`src/rtl/accum_rmw_ctrl.sv`:
```
// Read-modify-write sequencer for one accumulator column SRAM (1R/1W, 1-cycle read latency).
// Write-data forwarding gives 1 op/cycle to any address mix; also sequences a whole-column clear.
module accum_rmw_ctrl #(
   parameter int unsigned ACCUM_ROW  = 256,
   parameter int unsigned DATA_WIDTH = 32,
   localparam int unsigned ADDR_WIDTH = $clog2(ACCUM_ROW)
) (
   input  logic                  clk,
   input  logic                  rst,
   input  logic                  in_valid,
   output logic                  in_ready,
   input  logic [1:0]            in_op,
   input  logic [ADDR_WIDTH-1:0] in_addr,
   input  logic [DATA_WIDTH-1:0] in_data,
   output logic                  out_valid,
   output logic [ADDR_WIDTH-1:0] out_addr,
   output logic [DATA_WIDTH-1:0] out_data,
   input  logic                  clear_start,
   output logic                  clear_busy,
   output logic                  clear_done,
   output logic                  sram_rd_en,
   output logic [ADDR_WIDTH-1:0] sram_rd_addr,
   input  logic [DATA_WIDTH-1:0] sram_rd_data,
   output logic                  sram_wr_en,
   output logic [ADDR_WIDTH-1:0] sram_wr_addr,
   output logic [DATA_WIDTH-1:0] sram_wr_data
);

   localparam logic [1:0] OpAcc     = 2'd0;
   localparam logic [1:0] OpLoad    = 2'd1;
   localparam logic [1:0] OpRead    = 2'd2;
   localparam logic [1:0] OpReadClr = 2'd3;

   localparam logic [ADDR_WIDTH-1:0] LastRow = ADDR_WIDTH'(ACCUM_ROW - 1);

   typedef enum logic [1:0] {StIdle, StDrain, StClear} state_e;

   state_e                state_q, state_d;
   logic [ADDR_WIDTH-1:0] cnt_q, cnt_d;
   logic                  clear_done_q, clear_done_d;

   logic                  p1_valid_q, p1_valid_d;
   logic [1:0]            p1_op_q, p1_op_d;
   logic [ADDR_WIDTH-1:0] p1_addr_q, p1_addr_d;
   logic [DATA_WIDTH-1:0] p1_data_q, p1_data_d;

   logic                  fwd_valid_q, fwd_valid_d;
   logic [ADDR_WIDTH-1:0] fwd_addr_q, fwd_addr_d;
   logic [DATA_WIDTH-1:0] fwd_data_q, fwd_data_d;

   logic                  out_valid_q, out_valid_d;
   logic [ADDR_WIDTH-1:0] out_addr_q, out_addr_d;
   logic [DATA_WIDTH-1:0] out_data_q, out_data_d;

   logic                  accept;
   logic                  clear_wr;
   logic                  s1_wr;
   logic [DATA_WIDTH-1:0] s1_wr_data;
   logic [DATA_WIDTH-1:0] old_data;

   // Control FSM; in_ready is forced low while rst is held.
   always_comb begin
      state_d      = state_q;
      cnt_d        = cnt_q;
      clear_done_d = 1'b0;
      in_ready     = 1'b0;
      clear_busy   = 1'b0;
      clear_wr     = 1'b0;
      unique case (state_q)
         StIdle: begin
            in_ready = ~clear_start;
            if (clear_start) begin
               state_d = StDrain;
            end
         end
         StDrain: begin
            clear_busy = 1'b1;
            if (!p1_valid_q) begin
               state_d = StClear;
               cnt_d   = '0;
            end
         end
         StClear: begin
            clear_busy = 1'b1;
            clear_wr   = 1'b1;
            cnt_d      = cnt_q + 1'b1;
            if (cnt_q == LastRow) begin
               state_d      = StIdle;
               clear_done_d = 1'b1;
            end
         end
         default: state_d = StIdle;
      endcase
      in_ready = in_ready & ~rst;
   end

   assign accept       = in_valid & in_ready;
   assign sram_rd_en   = accept;
   assign sram_rd_addr = in_addr;

   always_comb begin
      p1_valid_d = accept;
      p1_op_d    = p1_op_q;
      p1_addr_d  = p1_addr_q;
      p1_data_d  = p1_data_q;
      if (accept) begin
         p1_op_d   = in_op;
         p1_addr_d = in_addr;
         p1_data_d = in_data;
      end
   end

   // Stage S1: forwarded value covers the SRAM's read-during-write returning stale data.
   always_comb begin
      old_data = (fwd_valid_q && (fwd_addr_q == p1_addr_q)) ? fwd_data_q : sram_rd_data;
      s1_wr    = p1_valid_q && (p1_op_q != OpRead);
      unique case (p1_op_q)
         OpAcc:     s1_wr_data = old_data + p1_data_q;
         OpLoad:    s1_wr_data = p1_data_q;
         OpReadClr: s1_wr_data = '0;
         default:   s1_wr_data = '0;
      endcase
   end

   assign sram_wr_en   = (s1_wr | clear_wr) & ~rst;
   assign sram_wr_addr = clear_wr ? cnt_q : p1_addr_q;
   assign sram_wr_data = clear_wr ? '0 : s1_wr_data;

   always_comb begin
      fwd_valid_d = fwd_valid_q;
      fwd_addr_d  = fwd_addr_q;
      fwd_data_d  = fwd_data_q;
      if (sram_wr_en) begin
         fwd_valid_d = 1'b1;
         fwd_addr_d  = sram_wr_addr;
         fwd_data_d  = sram_wr_data;
      end
   end

   always_comb begin
      out_valid_d = p1_valid_q && p1_op_q[1];
      out_addr_d  = out_addr_q;
      out_data_d  = out_data_q;
      if (out_valid_d) begin
         out_addr_d = p1_addr_q;
         out_data_d = old_data;
      end
   end

   always_ff @(posedge clk) begin
      if (rst) begin
         state_q      <= StIdle;
         cnt_q        <= '0;
         clear_done_q <= 1'b0;
         p1_valid_q   <= 1'b0;
         p1_op_q      <= '0;
         p1_addr_q    <= '0;
         p1_data_q    <= '0;
         fwd_valid_q  <= 1'b0;
         fwd_addr_q   <= '0;
         fwd_data_q   <= '0;
         out_valid_q  <= 1'b0;
         out_addr_q   <= '0;
         out_data_q   <= '0;
      end else begin
         state_q      <= state_d;
         cnt_q        <= cnt_d;
         clear_done_q <= clear_done_d;
         p1_valid_q   <= p1_valid_d;
         p1_op_q      <= p1_op_d;
         p1_addr_q    <= p1_addr_d;
         p1_data_q    <= p1_data_d;
         fwd_valid_q  <= fwd_valid_d;
         fwd_addr_q   <= fwd_addr_d;
         fwd_data_q   <= fwd_data_d;
         out_valid_q  <= out_valid_d;
         out_addr_q   <= out_addr_d;
         out_data_q   <= out_data_d;
      end
   end

   assign out_valid  = out_valid_q;
   assign out_addr   = out_addr_q;
   assign out_data   = out_data_q;
   assign clear_done = clear_done_q;

endmodule

```
`config.mk`:
```
export PLATFORM = ihp-sg13g2
export DESIGN_NAME = accum_rmw_ctrl
export DESIGN_NICKNAME = d
export VERILOG_FILES = /design/src/rtl/accum_rmw_ctrl.sv
export SDC_FILE = /design/constraint.sdc
export NUM_CORES = 1
export LEC_CHECK = 0
export BUFFER_PORTS_ARGS = -buffer_cell sg13g2_buf_2
export CORE_MARGIN = 22
export CORE_UTILIZATION = 30
export CTS_BUF_LIST = sg13g2_buf_4 sg13g2_buf_8 sg13g2_buf_16
export DETAILED_ROUTE_END_ITERATION = 16
export GPL_ROUTABILITY_DRIVEN = 1
export GPL_TIMING_DRIVEN = 0
export HOLD_SLACK_MARGIN = 0.15
export PLACE_DENSITY = 0.57
export SLEW_MARGIN = 20
export SYNTH_ARGS = -nofsm -noshare
export SYNTH_HDL_FRONTEND = slang
export SYNTH_SLANG_ARGS = --single-unit
export TNS_END_PERCENT = 10
```
`constraint.sdc`:
```
create_clock -name clk -period 3.95 [get_ports clk]
set_input_delay 0.5925 -clock clk [delete_from_list [all_inputs] [get_ports clk]]
set_output_delay 0.5925 -clock clk [all_outputs]
set_load 0.1 [all_outputs]
```
`ihp-sg13g2_excerpts/config.mk`:
```
# Some lines of ihp-sg13g2/config.mk
# A value set with ?= is a default, which the design's own settings replace.
export DONT_USE_CELLS += \
sg13g2_lgcp_1 \
sg13g2_sighold \
sg13g2_slgcp_1 \
sg13g2_dfrbp_2
export MIN_ROUTING_LAYER    ?= Metal2
export MAX_ROUTING_LAYER    ?= Metal5
```
`ihp-sg13g2_excerpts/tech.lef`:
```
# Some lines of ihp-sg13g2/lef/sg13g2_tech.lef
LAYER Metal1
  TYPE ROUTING ;
  DIRECTION HORIZONTAL ;
  PITCH 0.42 ;
  WIDTH 0.16 ;
END Metal1
LAYER Metal2
  TYPE ROUTING ;
  DIRECTION VERTICAL ;
  PITCH 0.48 ;
  WIDTH 0.20 ;
END Metal2
LAYER Metal3
  TYPE ROUTING ;
  DIRECTION HORIZONTAL ;
  PITCH 0.42 ;
  WIDTH 0.20 ;
END Metal3
LAYER Metal4
  TYPE ROUTING ;
  DIRECTION VERTICAL ;
  PITCH 0.48 ;
  WIDTH 0.20 ;
END Metal4
LAYER Metal5
  TYPE ROUTING ;
  DIRECTION HORIZONTAL ;
  PITCH 0.42 ;
  WIDTH 0.20 ;
END Metal5
# Some lines of ihp-sg13g2/lef/sg13g2_stdcell.lef
SITE CoreSite
  CLASS CORE ;
  SIZE 0.48 BY 3.78 ;
END CoreSite
```
`ihp-sg13g2_excerpts/setRC.tcl`:
```
# Some lines of ihp-sg13g2/setRC.tcl
# Resistance in kohm and capacitance in pF, per um of wire. Final timing uses extracted values instead.
set_layer_rc -layer Metal2 -resistance 2.53519E-03 -capacitance 1.69121E-04
set_layer_rc -layer Metal3 -resistance 1.54329E-03 -capacitance 1.82832E-04
set_layer_rc -layer Metal4 -resistance 6.31424E-04 -capacitance 1.66454E-04
set_layer_rc -layer Metal5 -resistance 6.84051E-04 -capacitance 8.57431E-05
set_wire_rc -signal -resistance 2.07259E-03 -capacitance 1.73072E-04
set_wire_rc -clock -resistance 2.48603E-03 -capacitance 1.44812E-04
```
`ihp-sg13g2_excerpts/cells.lib`:
```
/* Excerpt of the cell library that the flow read, with its values unchanged. Cells: for some kinds
   of gate, the type with the most instances after synthesis of the first run. Some cells of the
   worst setup path after layout of the first run are included. Some of that path's arcs have their
   delay table, in full. Everything else is left out. */
/* ihp-sg13g2/lib/sg13g2_stdcell_typ_1p20V_25C.lib */
library (sg13g2_stdcell_typ_1p20V_25C) {
  delay_model : table_lookup;
  capacitive_load_unit (1,pf);
  leakage_power_unit : "1pW";
  time_unit : "1ns";
  voltage_unit : "1V";
  nom_temperature : 25;
  nom_voltage : 1.2;
  operating_conditions (sg13g2_stdcell_typ_1p20V_25C) {
    process : 1;
    temperature : 25;
    voltage : 1.2;
  }
  lu_table_template (TIMING_DELAY_7x7ds1) {
    variable_1 : input_net_transition;
    variable_2 : total_output_net_capacitance;
  }
  cell (sg13g2_dfrbpq_1) {
    area : 48.9888;
    cell_leakage_power : 510.516;
    pin (Q) {
      direction : "output";
      function : "IQ";
      timing () {
        related_pin : "CLK";
        timing_sense : non_unate;
        timing_type : rising_edge;
        cell_rise (TIMING_DELAY_7x7ds1) {
          index_1 ("0.0186, 0.0966, 0.174, 0.3294, 0.6408, 1.263, 2.5074");
          index_2 ("0.001, 0.0234, 0.039, 0.0648, 0.108, 0.18, 0.3");
          values ( \
            "0.156312, 0.221556, 0.264872, 0.336742, 0.456284, 0.655461, 0.98727", \
            "0.193883, 0.259702, 0.303134, 0.374646, 0.494267, 0.693571, 1.02603", \
            "0.219552, 0.28525, 0.328671, 0.400172, 0.519756, 0.718981, 1.05283", \
            "0.258003, 0.323679, 0.367198, 0.438686, 0.558207, 0.75734, 1.0894", \
            "0.313349, 0.378983, 0.422406, 0.494019, 0.613563, 0.812697, 1.14462", \
            "0.389671, 0.455303, 0.498808, 0.570266, 0.689911, 0.889149, 1.22102", \
            "0.492522, 0.55849, 0.601935, 0.673454, 0.793027, 0.992345, 1.32417" \
          );
        }
      }
    }
    pin (CLK) {
      direction : "input";
      capacitance : 0.00276968;
    }
    pin (D) {
      direction : "input";
      capacitance : 0.00141962;
    }
    pin (RESET_B) {
      direction : "input";
      capacitance : 0.00508666;
    }
    ff (IQ,IQN) {
      clear : "RESET_B'";
      clocked_on : "CLK";
      next_state : "D";
    }
  }
  cell (sg13g2_nand2_1) {
    area : 7.2576;
    cell_leakage_power : 81.2456;
    pin (Y) {
      direction : "output";
      function : "!(A*B)";
    }
    pin (A) {
      direction : "input";
      capacitance : 0.00288593;
    }
    pin (B) {
      direction : "input";
      capacitance : 0.00297812;
    }
  }
  cell (sg13g2_nand3_1) {
    area : 9.072;
    pin (Y) {
      direction : "output";
      function : "!(A*B*C)";
      timing () {
        related_pin : "C";
        timing_sense : negative_unate;
        timing_type : combinational;
        cell_fall (TIMING_DELAY_7x7ds1) {
          index_1 ("0.0186, 0.0966, 0.174, 0.3294, 0.6408, 1.263, 2.5074");
          index_2 ("0.001, 0.0234, 0.039, 0.0648, 0.108, 0.18, 0.3");
          values ( \
            "0.0571511, 0.192513, 0.285443, 0.439264, 0.696317, 1.12471, 1.839", \
            "0.0828929, 0.223763, 0.317191, 0.471129, 0.728545, 1.15743, 1.87152", \
            "0.099889, 0.250183, 0.344842, 0.499122, 0.756678, 1.18554, 1.8998", \
            "0.123249, 0.295429, 0.395541, 0.55316, 0.811579, 1.24064, 1.95658", \
            "0.153729, 0.37037, 0.482429, 0.65214, 0.919915, 1.35218, 2.06685", \
            "0.191117, 0.4857, 0.621321, 0.817591, 1.11162, 1.56554, 2.29138", \
            "0.248953, 0.650458, 0.832689, 1.07665, 1.42319, 1.93123, 2.70611" \
          );
        }
      }
    }
    pin (A) {
      direction : "input";
      capacitance : 0.00287977;
    }
    pin (B) {
      direction : "input";
      capacitance : 0.00300949;
    }
    pin (C) {
      direction : "input";
      capacitance : 0.00297917;
    }
  }
  cell (sg13g2_nor2_1) {
    area : 7.2576;
    cell_leakage_power : 82.9235;
    pin (Y) {
      direction : "output";
      function : "!(A+B)";
    }
    pin (A) {
      direction : "input";
      capacitance : 0.00304068;
    }
    pin (B) {
      direction : "input";
      capacitance : 0.00291906;
    }
  }
  cell (sg13g2_nor2_2) {
    area : 10.8864;
    pin (Y) {
      direction : "output";
      function : "!(A+B)";
      timing () {
        related_pin : "B";
        timing_sense : negative_unate;
        timing_type : combinational;
        cell_fall (TIMING_DELAY_7x7ds1) {
          index_1 ("0.0186, 0.0966, 0.174, 0.3294, 0.6408, 1.263, 2.5074");
          index_2 ("0.001, 0.0234, 0.039, 0.0648, 0.108, 0.18, 0.3");
          values ( \
            "0.0197571, 0.0476104, 0.0650549, 0.0937577, 0.141823, 0.221673, 0.354802", \
            "0.0386333, 0.0870498, 0.10944, 0.141944, 0.191559, 0.271936, 0.405015", \
            "0.0485818, 0.112864, 0.141504, 0.180362, 0.23623, 0.320312, 0.454285", \
            "0.060578, 0.150354, 0.188545, 0.239802, 0.308881, 0.40617, 0.549165", \
            "0.0757694, 0.202549, 0.257308, 0.327136, 0.420615, 0.5438, 0.714947", \
            "0.0931214, 0.270547, 0.349765, 0.451501, 0.580804, 0.751288, 0.973879", \
            "0.108972, 0.352664, 0.46555, 0.612956, 0.803258, 1.04346, 1.35258" \
          );
        }
      }
    }
    pin (A) {
      direction : "input";
      capacitance : 0.00580332;
    }
    pin (B) {
      direction : "input";
      capacitance : 0.00560432;
    }
  }
}
```
== The excerpt's cells in the synthesized netlist of the first run ==
{| class="wikitable"
|+ Instances and area
! library cell !! count !! total area (sq um)
|-
| nor2_1 || 181 || 1313.6
|-
| nand2_1 || 140 || 1016.1
|-
| dfrbpq_1 || 136 || 6662.5
|-
| nand3_1 || 32 || 290.3
|-
| nor2_2 || 2 || 21.8
|-
| other types (31) || 602 || 6442.0
|-
| all cells || 1093 || 15746.2
|}

== Cell delays on the worst setup path of the routed design of the first run ==
Loads are pin plus wire capacitance. Wire resistance can move a delay away from a plain table lookup.

* Path type: register to output
* Launch clock arrival: 0.3698 ns

{| class="wikitable"
|+ Arcs
! library cell !! pins !! transitions !! wire delay to the input (ns) !! input transition (ns) !! fanout !! load capacitance (pF) !! cell delay (ns) !! output arrival (ns)
|-
| dfrbpq_1 || CLK->Q || rise->rise || 0.0000 || 0.0285 || 4 || 0.0226 || 0.2239 || 0.5937
|-
| xnor2_1 || B->Y || rise->rise || 0.0004 || 0.0986 || 2 || 0.0120 || 0.1454 || 0.7394
|-
| buf_1 || A->X || rise->rise || 0.0001 || 0.1316 || 1 || 0.0037 || 0.1005 || 0.8401
|-
| buf_1 || A->X || rise->rise || 0.0000 || 0.0294 || 1 || 0.0058 || 0.0685 || 0.9086
|-
| buf_1 || A->X || rise->rise || 0.0001 || 0.0332 || 1 || 0.0037 || 0.0638 || 0.9725
|-
| buf_1 || A->X || rise->rise || 0.0000 || 0.0253 || 1 || 0.0039 || 0.0610 || 1.0334
|-
| buf_1 || A->X || rise->rise || 0.0000 || 0.0257 || 1 || 0.0036 || 0.0604 || 1.0938
|-
| buf_1 || A->X || rise->rise || 0.0000 || 0.0247 || 1 || 0.0068 || 0.0691 || 1.1630
|-
| buf_1 || A->X || rise->rise || 0.0001 || 0.0365 || 1 || 0.0058 || 0.0712 || 1.2344
|-
| buf_1 || A->X || rise->rise || 0.0001 || 0.0331 || 1 || 0.0054 || 0.0689 || 1.3034
|-
| nand3_1 || C->Y || rise->fall || 0.0001 || 0.0318 || 1 || 0.0037 || 0.0779 || 1.3813
|-
| nor2_1 || B->Y || fall->rise || 0.0000 || 0.0630 || 1 || 0.0128 || 0.1216 || 1.5029
|-
| [6 not listed] || -- || -- || -- || -- || -- || -- || -- || --
|-
| a21oi_1 || A2->Y || fall->rise || 0.0001 || 0.0356 || 1 || 0.0042 || 0.0799 || 2.2472
|-
| o21ai_1 || A2->Y || rise->fall || 0.0000 || 0.0643 || 2 || 0.0086 || 0.0873 || 2.3345
|-
| a221oi_1 || A1->Y || fall->rise || 0.0000 || 0.0758 || 1 || 0.0040 || 0.1542 || 2.4887
|-
| buf_2 || A->X || rise->rise || 0.0000 || 0.1182 || 5 || 0.0236 || 0.1355 || 2.6243
|-
| nor2_2 || B->Y || rise->fall || 0.0003 || 0.0601 || 2 || 0.0076 || 0.0413 || 2.6658
|-
| a221oi_1 || B2->Y || fall->rise || 0.0001 || 0.0414 || 1 || 0.0040 || 0.1423 || 2.8082
|-
| buf_2 || A->X || rise->rise || 0.0000 || 0.1182 || 2 || 0.0132 || 0.1192 || 2.9274
|-
| mux2_1 || S->X || rise->fall || 0.0002 || 0.0408 || 2 || 0.0096 || 0.1733 || 3.1009
|-
| nor3_2 || C->Y || fall->rise || 0.0001 || 0.0533 || 2 || 0.0087 || 0.0919 || 3.1930
|-
| xnor2_1 || B->Y || rise->fall || 0.0000 || 0.0982 || 1 || 0.0066 || 0.0946 || 3.2876
|-
| nor2_2 || B->Y || fall->rise || 0.0001 || 0.0643 || 1 || 0.0185 || 0.1021 || 3.3898
|-
| buf_8 || A->X || rise->rise || 0.0006 || 0.1170 || 1 || 0.1042 || 0.1401 || 3.5305
|}

* Arrival: 3.5326 ns
* Data required time: 3.3575 ns
* Path slack: -0.1751 ns

==> out/summary.md, run 1 <==
Via count of the first global-routing pass: 8975. The floorplan has 60 rows. The portion of total power attributed to combinational logic is 0.195. The first element of the critical path was p1_addr_q[7]$_SDFFE_PP0P_.

The run gives 5 as the number of levels in the clock H-tree. The logs give 17 for the largest net degree at the start of global routing and 0 for the final count of hold timing violations. The final layout contains 1635 nets. The tools report the cell at the root of the clock tree as sg13g2_buf_8. The tools report the number of antenna violations at the first check in global routing as 0.

Hold-critical path endpoint: out_addr[1]$_SDFFE_PP0P_. Iteration-0 DRC count of the detailed router: 514. Cell repeated most along the worst path: sg13g2_buf_1. The floorplan step defined a core boundary enclosing 51900 µm². Tap insertion was completed with 0 tapcells. The global placement routability congestion was 0.516; the total DRC errors in the routed layout was 0. The ratio of routed vias to standard cells is 5.71. The number of max-fanout violations in the final report was 1. The tools report the largest clock skew in the final design as 0.00883 ns. TritonCTS built the clock tree. Dividing the detail-routed wire length by the instance count gives 32.0 µm. For the area of the die, the log shows 74600 µm².

The library cells used most frequently in the layout, excluding fill and tap cells, are sg13g2_buf_1 (186), sg13g2_nor2_1 (172), sg13g2_buf_2 (163). In this run the horizontal extent of the chip is 273 µm. Ranked by total cell area, the synthesized netlist is headed by sg13g2_dfrbpq_1 (42%), sg13g2_nor2_1 (8.3%), sg13g2_nand2_1 (6.5%), sg13g2_mux2_1 (5.4%), sg13g2_xnor2_1 (4.7%).

The minimum clock period works out to 4.13 ns. The tools report the sequential standard cell area as 6680 µm². Cell with the largest stage delay on the worst path: sg13g2_dfrbpq_1. Synthesis produced 1093 cells. The final reports fail on fanout limit, setup timing. The detail route stage leaves a number of antenna-violating nets equal to 0. The worst max-slew margin expressed relative to the limit was 0.866; the maximum fanout encountered on the critical timing path was 5.

The critical path contains buffers and inverters numbering 13 combined. The tools report the number of antenna cells inserted as 0. The total overflow left after global routing is 0.

The initial standard-cell utilization of the core is 0.303, and the net switching component of the power is 1.17 mW. The path type of the worst setup path was flop to output pin. Setup repair after global routing could not meet its margin everywhere. For the post-route setup TNS, the log shows -0.613 ns. For this design the static power due to leakage is 2030 nW.

The distinct cell type count of the synthesized netlist came out at 36. The library cell used most frequently in the layout, excluding fill and tap cells, is sg13g2_buf_1. The number of max-slew violations in the final report is 0. The startpoint identified for the worst register-to-register timing path is p1_addr_q[7]$_SDFFE_PP0P_.

The run finished, with violations left. The post-synthesis to final-layout area growth is 34.3%, and the hold path depth is 2. The register bit total from synthesis is 136, and the share of the clock period used by the worst path after layout is 1.04.

The setup slack of the worst register-to-register path is 0.65 ns. Max-cap violations in this run came to 0. The delay of the slowest cell on the worst path is 0.22 ns.

For this run, the leading register cell type out of synthesis is sg13g2_dfrbpq_1. At the worst endpoint, the required time is 3.36 ns. The startpoint of the worst hold path was out_addr[1]$_SDFFE_PP0P_. For the first-pass GRT wire length, the log shows 70300 µm.

For the worst-skew pair, the clock arrives at the later sink with an insertion delay of 0.37 ns. The clock-pin slew reported for the worst setup and hold paths after clock tree synthesis is 0.03 ns. The synthesized area was 15700 µm². The area share of the leading cell type in the synthesized netlist is 0.423, and the data arrival at the endpoint of the critical path is 3.53 ns.

Summing all multi-input logic gate instances after layout gives 8200 µm². The critical path's top delay family is buffers and inverters. The detailed placer's ending HPWL was 40000 µm; the overall routing resource usage was 0.0873.

The number of setup violations in the final report came out at 6. The internal power of the cells totals 3.41 mW. After detailed placement, the design holds a cell count of 1455. Fill cells in the final layout number 3338. The critical path endpoint category was an output pin. At the pin with the least slew margin, the transition time is 0.336 ns.

Total number of vias: 8923. The number of top-level design ports was 172. Of all cell types, the one taking the most synthesized area is sg13g2_dfrbpq_1. The depth of the worst register-to-register path is 29.

The maximum clock insertion buffer count is 3, and the number of buffers added by the clock tree synthesis step is 49. For this run, the number of standard cells in the final layout without fillers is 1563. The fraction of final layout cells with drive strength greater than 1 is 0.182.

The clock share of power is 0.381, and the routed wire length is 50000 µm. Across the VDD grid, the largest voltage drop is 9.11 mV. The endpoint of the most critical register-to-register path is fwd_data_q[30]$_SDFFE_PP0P_. Based on the critical path, the design can be clocked at up to 242 MHz. STA classifies the critical path startpoint as a flop. The number of synthesis warnings is 1, and the count of input and output buffers is 170. The min-delay analysis places its worst path in the category flop to flop.

Each instance of the synthesized netlist takes up on average 14.4 µm². The sequential share of power was 0.424; the sequential-to-total area share from yosys stat was 0.423. The logs give -0.175 ns for the final worst slack and 5 for the length of the first detailed-routing pass in iterations.

The total power divided by cell area is 216 nW/µm², and the total clock sinks is 136. The die is 273 µm tall. The switching share of total power works out to 0.255.
## kinds of logic (layout without fill, tap and decap cells)
| kind of cell | count (synthesis) | count (layout) | share of synthesized area |
|---|---|---|---|
| compound gates | 192 | 192 | 0.123 |
| xor+xnor | 70 | 70 | 0.0645 |
| buf+inv | 130 | 465 | 0.0633 |
| flops | 136 | 136 | 0.423 |
| mux | 48 | 48 | 0.0554 |
| other cells | 1 | 136 | 0.000461 |
| simple gates | 516 | 516 | 0.270 |
## flip-flops by register name, indices dropped and copies added (netlist names)
signal,cells
fwd_addr_q,8
fwd_data_q,32
p1_op_q,2
clear_done,1
p1_valid_q,1
state_q,2
p1_data_q,32
out_valid,1
out_data,32
out_addr,8
p1_addr_q,8
fwd_valid_q,1
cnt_q,8
## power groups by stage
stage / clock network, mW / registers, mW / logic [mW]
global placement: 0 / 1.95 / 0.773
detailed placement: 0 / 1.96 / 0.795
global route: 1.82 / 1.94 / 0.949
floorplan: 0 / 1.96 / 0.562
finish: 1.75 / 1.94 / 0.891
CTS: 1.76 / 1.94 / 0.848
## routing by layer
layer   share of wire  track usage  routed length, µm  up-vias
Metal1              -            -                  -     4574
Metal2           0.51        0.210              25600     4137
Metal3           0.45        0.144              22600      210
Metal4          0.035      0.00281               1760        2
Metal5        0.00056            0                 28        -
## layout make-up
class                   count  area share
plain buffers              99      0.0398
clock buffers              49      0.0711
clock inverters             8     0.00206
inverters                  29     0.00746
multi-input cells         826       0.388
flip-flops and latches    136       0.316
tie cells                 136      0.0467
repair buffers            280       0.130
## per-stage QoR
step / utilization / power (mW) / instance area (µm²) / hold WS (ns) / setup slack [ns]
floorplan: - / 2.52 / 16700 / 0.266 / 0.147
global placement: 0.352 / 2.73 / 18300 / 0.288 / -0.298
detailed placement: 0.360 / 2.75 / 18700 / 0.290 / -0.836
CTS: 0.402 / 4.55 / 20900 / 0.297 / -0.123
global route: 0.407 / 4.72 / 21100 / 0.312 / -0.443
finish: 0.407 / 4.58 / 21100 / 0.296 / -0.175
## synth_stat cells (19+ instances only)
cell type,count
sg13g2_o21ai_1,66
sg13g2_xor2_1,19
sg13g2_inv_1,29
sg13g2_mux2_1,47
sg13g2_nor2_1,181
sg13g2_nand2_1,140
sg13g2_nor3_1,65
sg13g2_a21oi_1,65
sg13g2_buf_1,92
sg13g2_and2_1,23
sg13g2_a22oi_1,26
sg13g2_a21o_1,23
sg13g2_dfrbpq_1,136
sg13g2_nand3_1,32
sg13g2_xnor2_1,51
## worst max path at each step
stage          depth (start not counted)          endpoint  slack [ns]
2_1_floorplan                         19  sram_wr_data[31]        0.15
3_3_place_gp                          21  sram_wr_data[31]       -0.30
3_5_place_dp                          24  sram_wr_data[31]       -0.84
5_1_grt                               29  sram_wr_data[31]       -0.44
4_1_cts                               26  sram_wr_data[31]       -0.12
6_report                              29  sram_wr_data[31]       -0.18
## worst reg2reg max path: cells and delay by family (launching register included)
family | cells | stage delay, ns
multiplexers | 1 | 0.20
AND/OR/NAND/NOR | 6 | 0.71
flip-flops | 1 | 0.22
buffers and inverters | 13 | 1.10
XOR/XNOR | 2 | 0.26
AO/OA/AOI/OAI | 7 | 0.68
## what timing repair did
item	4_1_cts	5_1_grt
endpoints found under the setup margin	30	21
hold buffers	0	0
resized for setup	54	31
pin swaps	22	14
setup buffers	37	16
(Power assumes the default switching activity.)
==> inputs of run 2 (changes only) <==
--- a/config.mk
+++ b/config.mk
@@ -14,6 +14,7 @@
 export GPL_TIMING_DRIVEN = 0
 export HOLD_SLACK_MARGIN = 0.15
 export PLACE_DENSITY = 0.57
+export SETUP_SLACK_MARGIN = 0.3
 export SLEW_MARGIN = 20
 export SYNTH_ARGS = -nofsm -noshare
 export SYNTH_HDL_FRONTEND = slang
==> out/summary.md, run 2 (synthesis results as in run 1) <==
The run gives 50000 µm (about the same) as the routed wire length. The final worst slack is -0.393 ns (-0.218 ns). The cell with the largest stage delay on the worst path was sg13g2_or4_1. In the layout the commonest cells are sg13g2_buf_1 (185), sg13g2_buf_2 (171), sg13g2_nor2_1 (170). The post-synthesis to final-layout area growth was 35.4%; the overall power after layout was 4.62 mW (+0.87%). The run gives 551 (+7.2%) as the iteration-0 DRC count of the detailed router.

The tools report the post-placement cell count as 1455 (unchanged). The run finished, with violations left. The run gives 39800 µm (-0.64%) as the detailed placer's ending HPWL. Length of the first detailed-routing pass in iterations: 5 (unchanged). For the total clock sinks, the log shows 136 (unchanged).

The final count of hold timing violations was 0 (unchanged); the max-capacitance violation count was 0 (unchanged). The run gives 0.0874 (+0.0000905) as the overall routing resource usage. The class of the tightest hold or removal check was flop to flop.

The run gives 0 (unchanged) as the tap cell count. By startpoint and endpoint, the worst setup path is classified as flop to flop. The number of max-slew violations in the final report came out at 0 (unchanged). The switching share of total power works out to 0.256 (+0.00132). Setup repair after global routing could not meet its margin everywhere. The largest net degree at the start of global routing came out at 17 (unchanged). For the initial standard-cell utilization of the core, the log shows 0.303 (unchanged). The ratio of routed vias to standard cells works out to 5.75 (+0.75%).

For the detailed-routed wire length on Metal4, the log shows 2580 µm (+47%). Clock tree synthesis selected as its root buffer the cell sg13g2_buf_8. The run gives 4.20 ns (+0.84 ns) as the required time of the critical path.

The tools report the insertion delay of the later-clocked pin in the worst-skew pair as 0.38 ns (about the same). The minimum clock period is 4.34 ns (+0.218 ns). The leakage power summed over all cells is 2020 nW (-0.58%). The count of input and output buffers works out to 170 (unchanged). The run gives 9109 (+1.5%) as the via count of the first global-routing pass. The logs give 1572 (+0.58%) for the number of non-filler instances in the completed layout and 6 (unchanged) for the number of setup violations in the final report. The delay of the slowest cell on the worst path is 0.26 ns (+0.04 ns). The type of origin of the critical path is a flop. The cell repeated most along the worst path was sg13g2_buf_2. The wire length per cell came out at 31.8 µm (-0.52%).

The logs give 4.60 ns (+1.07 ns) for the data arrival at the endpoint of the critical path and 2.44 mV (-73%) for the worst supply voltage drop on vdd. The first-pass GRT wire length was 70500 µm (+0.24%); the number of top-level design ports was 172 (unchanged). The remaining antenna violation count is 0 (unchanged), and the fraction of final layout cells with drive strength greater than 1 is 0.191 (+0.00850). The tools report the wire length the detailed router placed on Metal2 as 25000 µm (-2.4%). The tools report the sequential share of power as 0.420 (-0.004). The logs give 0.210 (+0.000352) for the fraction of Metal2 tracks used by global routing and 0 (unchanged) for the number of antenna cells inserted. Share of the clock period used by the worst path after layout: 1.10 (+0.0552).

The maximum fanout encountered on the critical timing path works out to 8 (+3). The tools report the total number of vias as 9042 (+1.3%). The worst max-slew margin expressed relative to the limit was 0.849 (-0.0172); the die extent in y was 273 µm (unchanged). The tools report the final global-route overflow total as 0 (unchanged). The die extent in x was 273 µm (unchanged). The run gives 0.00381 (+0.000996) as the Metal4 track utilization from global routing. The logs give 21300 µm² (+0.83%) for the final design instance area without fill and 3342 (+0.12%) for the count of filler cells inserted in the layout. The internal power was 3.43 mW (+0.69%); the clock-pin slew reported for the worst setup and hold paths after clock tree synthesis was 0.03 ns (about the same). The standard cell area after detailed placement is 18700 µm² (about the same). The library cell used most frequently in the layout, excluding fill and tap cells, is sg13g2_buf_1. The global placement routability congestion was 0.516 (unchanged); the transition at the pin with the smallest max-transition slack was 0.379 ns (+0.0431 ns). The post-route setup TNS came out at -1.11 ns (-0.501 ns). The upper clock frequency limit is 230 MHz (-5.0%), and the clock share of power is 0.380 (about the same). The net switching component of the power was 1.18 mW (+1.4%).

The number of levels in the clock H-tree is 5 (unchanged), and the number of max-fanout violations in the final report is 1 (unchanged). The fraction of Metal3 tracks used by global routing is 0.143 (-0.000736). The total power divided by cell area is 217 nW/µm² (about the same). The number of antenna violations at the first check in global routing is 0 (unchanged). The busiest layer in global routing was Metal2. The worst slack at placement was -0.747 ns (+0.0889 ns); the core outline area was 51900 µm² (unchanged). The maximum clock insertion buffer count is 3 (unchanged), and the number of buffers added by the clock tree synthesis step is 49 (unchanged). For the final layout net count, the log shows 1644 (+0.55%). The logs give 60 (unchanged) for the row count and 74600 µm² (unchanged) for the area of the die. The Metal3 wirelength from detailed routing is 22300 µm (-1.1%), and the largest clock skew in the final design is 0.00732 ns (-0.00151 ns). The final reports fail on fanout limit, setup timing. The run gives 0.199 (+0.004) as the portion of total power attributed to combinational logic. The total DRC errors in the routed layout is 0 (unchanged). Critical path endpoint category: a flop. TritonCTS built the clock tree.
## run 2: changes by cell type in the layout (fill, tap and decap cells not counted), sizes merged
cell	before	now
buf	428	437
## run 2: power groups by stage
stage	logic, mW	clock network, mW	registers [mW]
3_5_place_dp	0.794	0	1.96
4_1_cts	0.868	1.77	1.94
3_3_place_gp	0.774	0	1.95
5_1_grt	0.979	1.83	1.94
6_report	0.920	1.76	1.94
2_1_floorplan	0.563	0	1.96
## run 2: per-layer routing
metal	up-vias	share of wire
Metal4	10	0.052
Metal2	4133	0.50
Metal5	-	0.0017
Metal1	4596	-
Metal3	303	0.45
## run 2: path summary, 6_finish.rpt
check	slack, ns	from	cells after the start	end
setup / recovery	-0.39	p1_addr_q[4]$_SDFFE_PP0P_	39	fwd_data_q[31]$_SDFFE_PP0P_
hold / removal	0.29	out_addr[4]$_SDFFE_PP0P_	2	out_addr[4]$_SDFFE_PP0P_
setup reg to reg	-0.39	p1_addr_q[4]$_SDFFE_PP0P_	39	fwd_data_q[31]$_SDFFE_PP0P_
hold reg to reg	0.29	out_addr[4]$_SDFFE_PP0P_	2	out_addr[4]$_SDFFE_PP0P_
## run 2: worst max-delay path: cells and delay by family, from the launching register on
kind / cells / cell delay [ns]
simple gates: 8 / 1.17
flops: 1 / 0.19
mux: 2 / 0.40
buf+inv: 24 / 1.80
xor+xnor: 1 / 0.10
compound gates: 4 / 0.56
## run 2: area by class of cell
type,count,area [µm²],area share
Multi-Input combinational cell,826,8210,0.385
Sequential cell,136,6680,0.313
Timing Repair Buffer,287,2880,0.135
Clock buffer,49,1500,0.0705
Tie cell,136,987,0.0463
Buffer,101,858,0.0402
Inverter,29,158,0.00740
Clock inverter,8,43.5,0.00204
## run 2: metrics by stage
stage               utilization  hold WS (ns)
floorplan                     -         0.266
global placement          0.352         0.287
detailed placement        0.360         0.291
CTS                       0.404         0.298
global route              0.411         0.307
finish                    0.411         0.294
## run 2: repair_timing
item / CTS / global route
pin swaps: 28 / 20
setup buffers: 50 / 10
endpoints found under the setup margin: 38 / 26
hold buffers: 0 / 0
resized for setup: 60 / 52
==> inputs of run 3 (changes only) <==
--- a/config.mk
+++ b/config.mk
@@ -14,6 +14,7 @@
 export GPL_TIMING_DRIVEN = 0
 export HOLD_SLACK_MARGIN = 0.15
 export PLACE_DENSITY = 0.57
+export RECOVER_POWER = 100
 export SETUP_SLACK_MARGIN = 0.3
 export SLEW_MARGIN = 20
 export SYNTH_ARGS = -nofsm -noshare
==> constraint.sdc (replaced) <==
create_clock -name clk -period 3.95 [get_ports clk]
set_input_delay 0.79 -clock clk [delete_from_list [all_inputs] [get_ports clk]]
set_output_delay 0.79 -clock clk [all_outputs]
set_load 0.1 [all_outputs]
==> out/summary.md, run 3 (synthesis results as in run 1) <==
The tools report the total number of vias as 9246 (+2.3%). By startpoint and endpoint, the worst setup path is classified as flop to output pin. The path with the worst hold slack has its endpoint at out_addr[1]$_SDFFE_PP0P_. The share of the clock period used by the worst path after layout works out to 1.23 (+0.127). The clock-pin slew reported for the worst setup and hold paths after clock tree synthesis is 0.03 ns (about the same), and the required time of the critical path is 3.16 ns (-1.04 ns). The number of levels in the clock H-tree was 5 (unchanged); the tap cell count was 0 (unchanged). The tree is rooted in a sg13g2_buf_8. The setup slack of the worst register-to-register path is -0.85 ns (-0.46 ns). Number of max-slew violations in the final report: 0 (unchanged).

For the via count of the first global-routing pass, the log shows 9180 (+0.78%). The tools report the startpoint of the worst hold path as out_addr[1]$_SDFFE_PP0P_. The largest clock skew in the final design is 0.0119 ns (+0.00457 ns). The run gives 0.417 (+0.00632) as the post-layout utilization of the core.

The worst hold path belongs to the class flop to flop. The tools report the detailed-routed wire length on Metal4 as 2760 µm (+6.8%). The standard cell area after detailed placement was 18700 µm² (about the same). Global placement routability congestion: 0.525 (+1.7%).

Total clock sinks: 136 (unchanged). The die extent in x was 273 µm (unchanged). The final design instance area without fill came out at 21700 µm² (+1.5%). The run gives 0 (unchanged) as the count of hold buffers inserted by post-cts repair. The tools report the worst max-slew margin expressed relative to the limit as 0.853 (+0.00418). The final layout net count was 1671 (+1.6%). The final worst slack was -0.894 ns (-0.501 ns); the leakage power summed over all cells was 2010 nW (-0.36%).

The area of the die is 74600 µm² (unchanged). The total DRC errors in the routed layout is 0 (unchanged), and the number of antenna violations at the first check in global routing is 0 (unchanged). The delay of the slowest cell on the worst path is 0.20 ns (-0.06 ns), and the first-pass GRT wire length is 71600 µm (+1.6%). The post-synthesis to final-layout area growth is 37.5%. The length of the first detailed-routing pass in iterations is 5 (unchanged). The ratio of routed vias to standard cells is 5.78 (+0.53%).

Count of input and output buffers: 170 (unchanged). The maximum fanout encountered on the critical timing path was 4 (-4); the post-route setup TNS was -6.24 ns (-5.13 ns). The data arrival at the endpoint of the critical path is 4.05 ns (-0.55 ns). The number of non-filler instances in the completed layout was 1599 (+1.7%). For this design, the slowest cell found on the critical path is sg13g2_mux2_1. Minimum clock period: 4.84 ns (+0.501 ns). The number of antenna cells inserted came out at 0 (unchanged). The iteration-0 DRC count of the detailed router came out at 573 (+4.0%).

The final count of hold timing violations was 0 (unchanged); the core outline area was 51900 µm² (unchanged). Most common library cell in the layout ignoring fill and taps: sg13g2_buf_1. The depth of the worst register-to-register path is 48 (+23%), and the number of top-level design ports is 172 (unchanged). The run gives 7.97 mV (+230%) as the worst supply voltage drop on vdd.

The upper clock frequency limit is 206 MHz (-10%), and the row count is 60 (unchanged). The endpoint of the most critical register-to-register path is fwd_data_q[31]$_SDFFE_PP0P_. The wire length the detailed router placed on Metal2 came out at 24600 µm (-1.5%). In this design, the critical path's most frequently occurring cell is sg13g2_buf_1.

For the final hold slack, the log shows 0.295 ns (+0.00110 ns). The fraction of final layout cells with drive strength greater than 1 was 0.190 (-0.000721); the insertion delay of the later-clocked pin in the worst-skew pair was 0.38 ns (about the same). The tools report the post-placement cell count as 1455 (unchanged).

The total power divided by cell area is 215 nW/µm² (-0.60%). The critical path endpoint category was an output pin. For the detailed placer's ending HPWL, the log shows 39800 µm (about the same).

The number of max-fanout violations in the final report is 1 (unchanged), and the die extent in y is 273 µm (unchanged). In the layout the commonest cells are sg13g2_buf_1 (218), sg13g2_nor2_1 (163), sg13g2_buf_2 (155). The wire length per cell works out to 31.7 µm (-0.39%). The final reports fail on fanout limit, setup timing.

The routed wire length was 50600 µm (+1.3%); the initial standard-cell utilization of the core was 0.303 (unchanged). The flow ran to the end, but the final reports show violations. The logs give 23 (+17) for the number of setup violations in the final report and 17 (unchanged) for the largest net degree at the start of global routing. The run gives -1.09 ns (-0.340 ns) as the worst slack at placement. Setup repair after global routing could not meet its margin everywhere. The logs give 0.0889 (+0.00149) for the overall routing resource usage and 3 (unchanged) for the maximum clock insertion buffer count. TritonCTS built the clock tree. The overall power after layout came out at 4.66 mW (+0.93%). In this run the critical register-to-register path is launched from p1_addr_q[4]$_SDFFE_PP0P_. The final global-route overflow total was 0 (unchanged).

The max-capacitance violation count is 0 (unchanged). For the Metal3 wirelength from detailed routing, the log shows 23200 µm (+4.1%). The remaining antenna violation count is 0 (unchanged), and the transition at the pin with the smallest max-transition slack is 0.368 ns (-0.0105 ns).

The hold path depth was 2 (unchanged). STA classifies the critical path startpoint as a flop. For the number of buffers added by the clock tree synthesis step, the log shows 49 (unchanged).
run 3: changes by cell type in the layout (fill, tap and decap cells not counted), moves of 2 or more:
cell             before  now
sg13g2_buf_1        185  218
sg13g2_buf_2        171  155
sg13g2_buf_8         55   67
sg13g2_nor2_1       170  163
sg13g2_nor2_2        13   20
sg13g2_mux2_1        44   47
sg13g2_mux2_2         4    1
sg13g2_a21oi_1       58   56
sg13g2_a21oi_2        8   10
sg13g2_buf_16        22   20
sg13g2_dfrbpq_1     128  126
sg13g2_dfrbpq_2       8   10
run 3: worst max-delay path, delay by kind of cell (launching register included):
family,cells,cell delay (ns)
and+or+nand+nor,5,0.68
DFF,1,0.19
AOI/OAI and AO/OA,6,0.60
muxes,2,0.31
buffers and inverters,18,1.67
xor gates and xnor gates,2,0.20
run 3: worst max path at each step:
| stage | from | endpoint | cells past startpoint | slack, ns |
|---|---|---|---|---|
| after CTS | p1_addr_q[4]$_SDFFE_PP0P_ | sram_wr_data[31] | 27 | -0.45 |
| after global routing | p1_addr_q[7]$_SDFFE_PP0P_ | fwd_data_q[31]$_SDFFE_PP0P_ | 51 | -1.17 |
| after global placement | sram_rd_data[1] | sram_wr_data[31] | 20 | -0.56 |
| final | p1_addr_q[4]$_SDFFE_PP0P_ | sram_wr_data[30] | 33 | -0.89 |
| after detailed placement | p1_addr_q[2]$_SDFFE_PP0P_ | sram_wr_data[31] | 24 | -1.09 |
| after floorplan | sram_rd_data[1] | sram_wr_data[16] | 15 | 0.03 |
run 3: timing repair:
item	CTS	global route
setup buffers	75	12
pin swaps	38	26
resized for setup	87	46
setup endpoints to repair	42	32
hold endpoints to repair	0	0
cloned	0	0
run 3: where the power goes:
group / switching [mW] / internal (mW)
logic: 0.629 / 0.336
registers: 0.0205 / 1.92
clock network: 0.544 / 1.21
run 3: cell type report:
| class | instances | area, µm² |
|---|---|---|
| fill | 3294 | 30300 |
| multi-input combinational | 826 | 8250 |
| sequential | 136 | 6680 |
| timing repair buffer | 314 | 3170 |
| clock buffer | 49 | 1500 |
| tie | 136 | 987 |
| buffer | 101 | 856 |
| inverter | 29 | 158 |
| clock inverter | 8 | 43.5 |
run 3: metal layers:
layer / track usage / vias up / part of all wire
Metal1: - / 4653 / -
Metal2: 0.211 / 4264 / 0.49
Metal3: 0.148 / 324 / 0.46
Metal4: 0.00334 / 5 / 0.054
Metal5: 0 / - / 0.00077
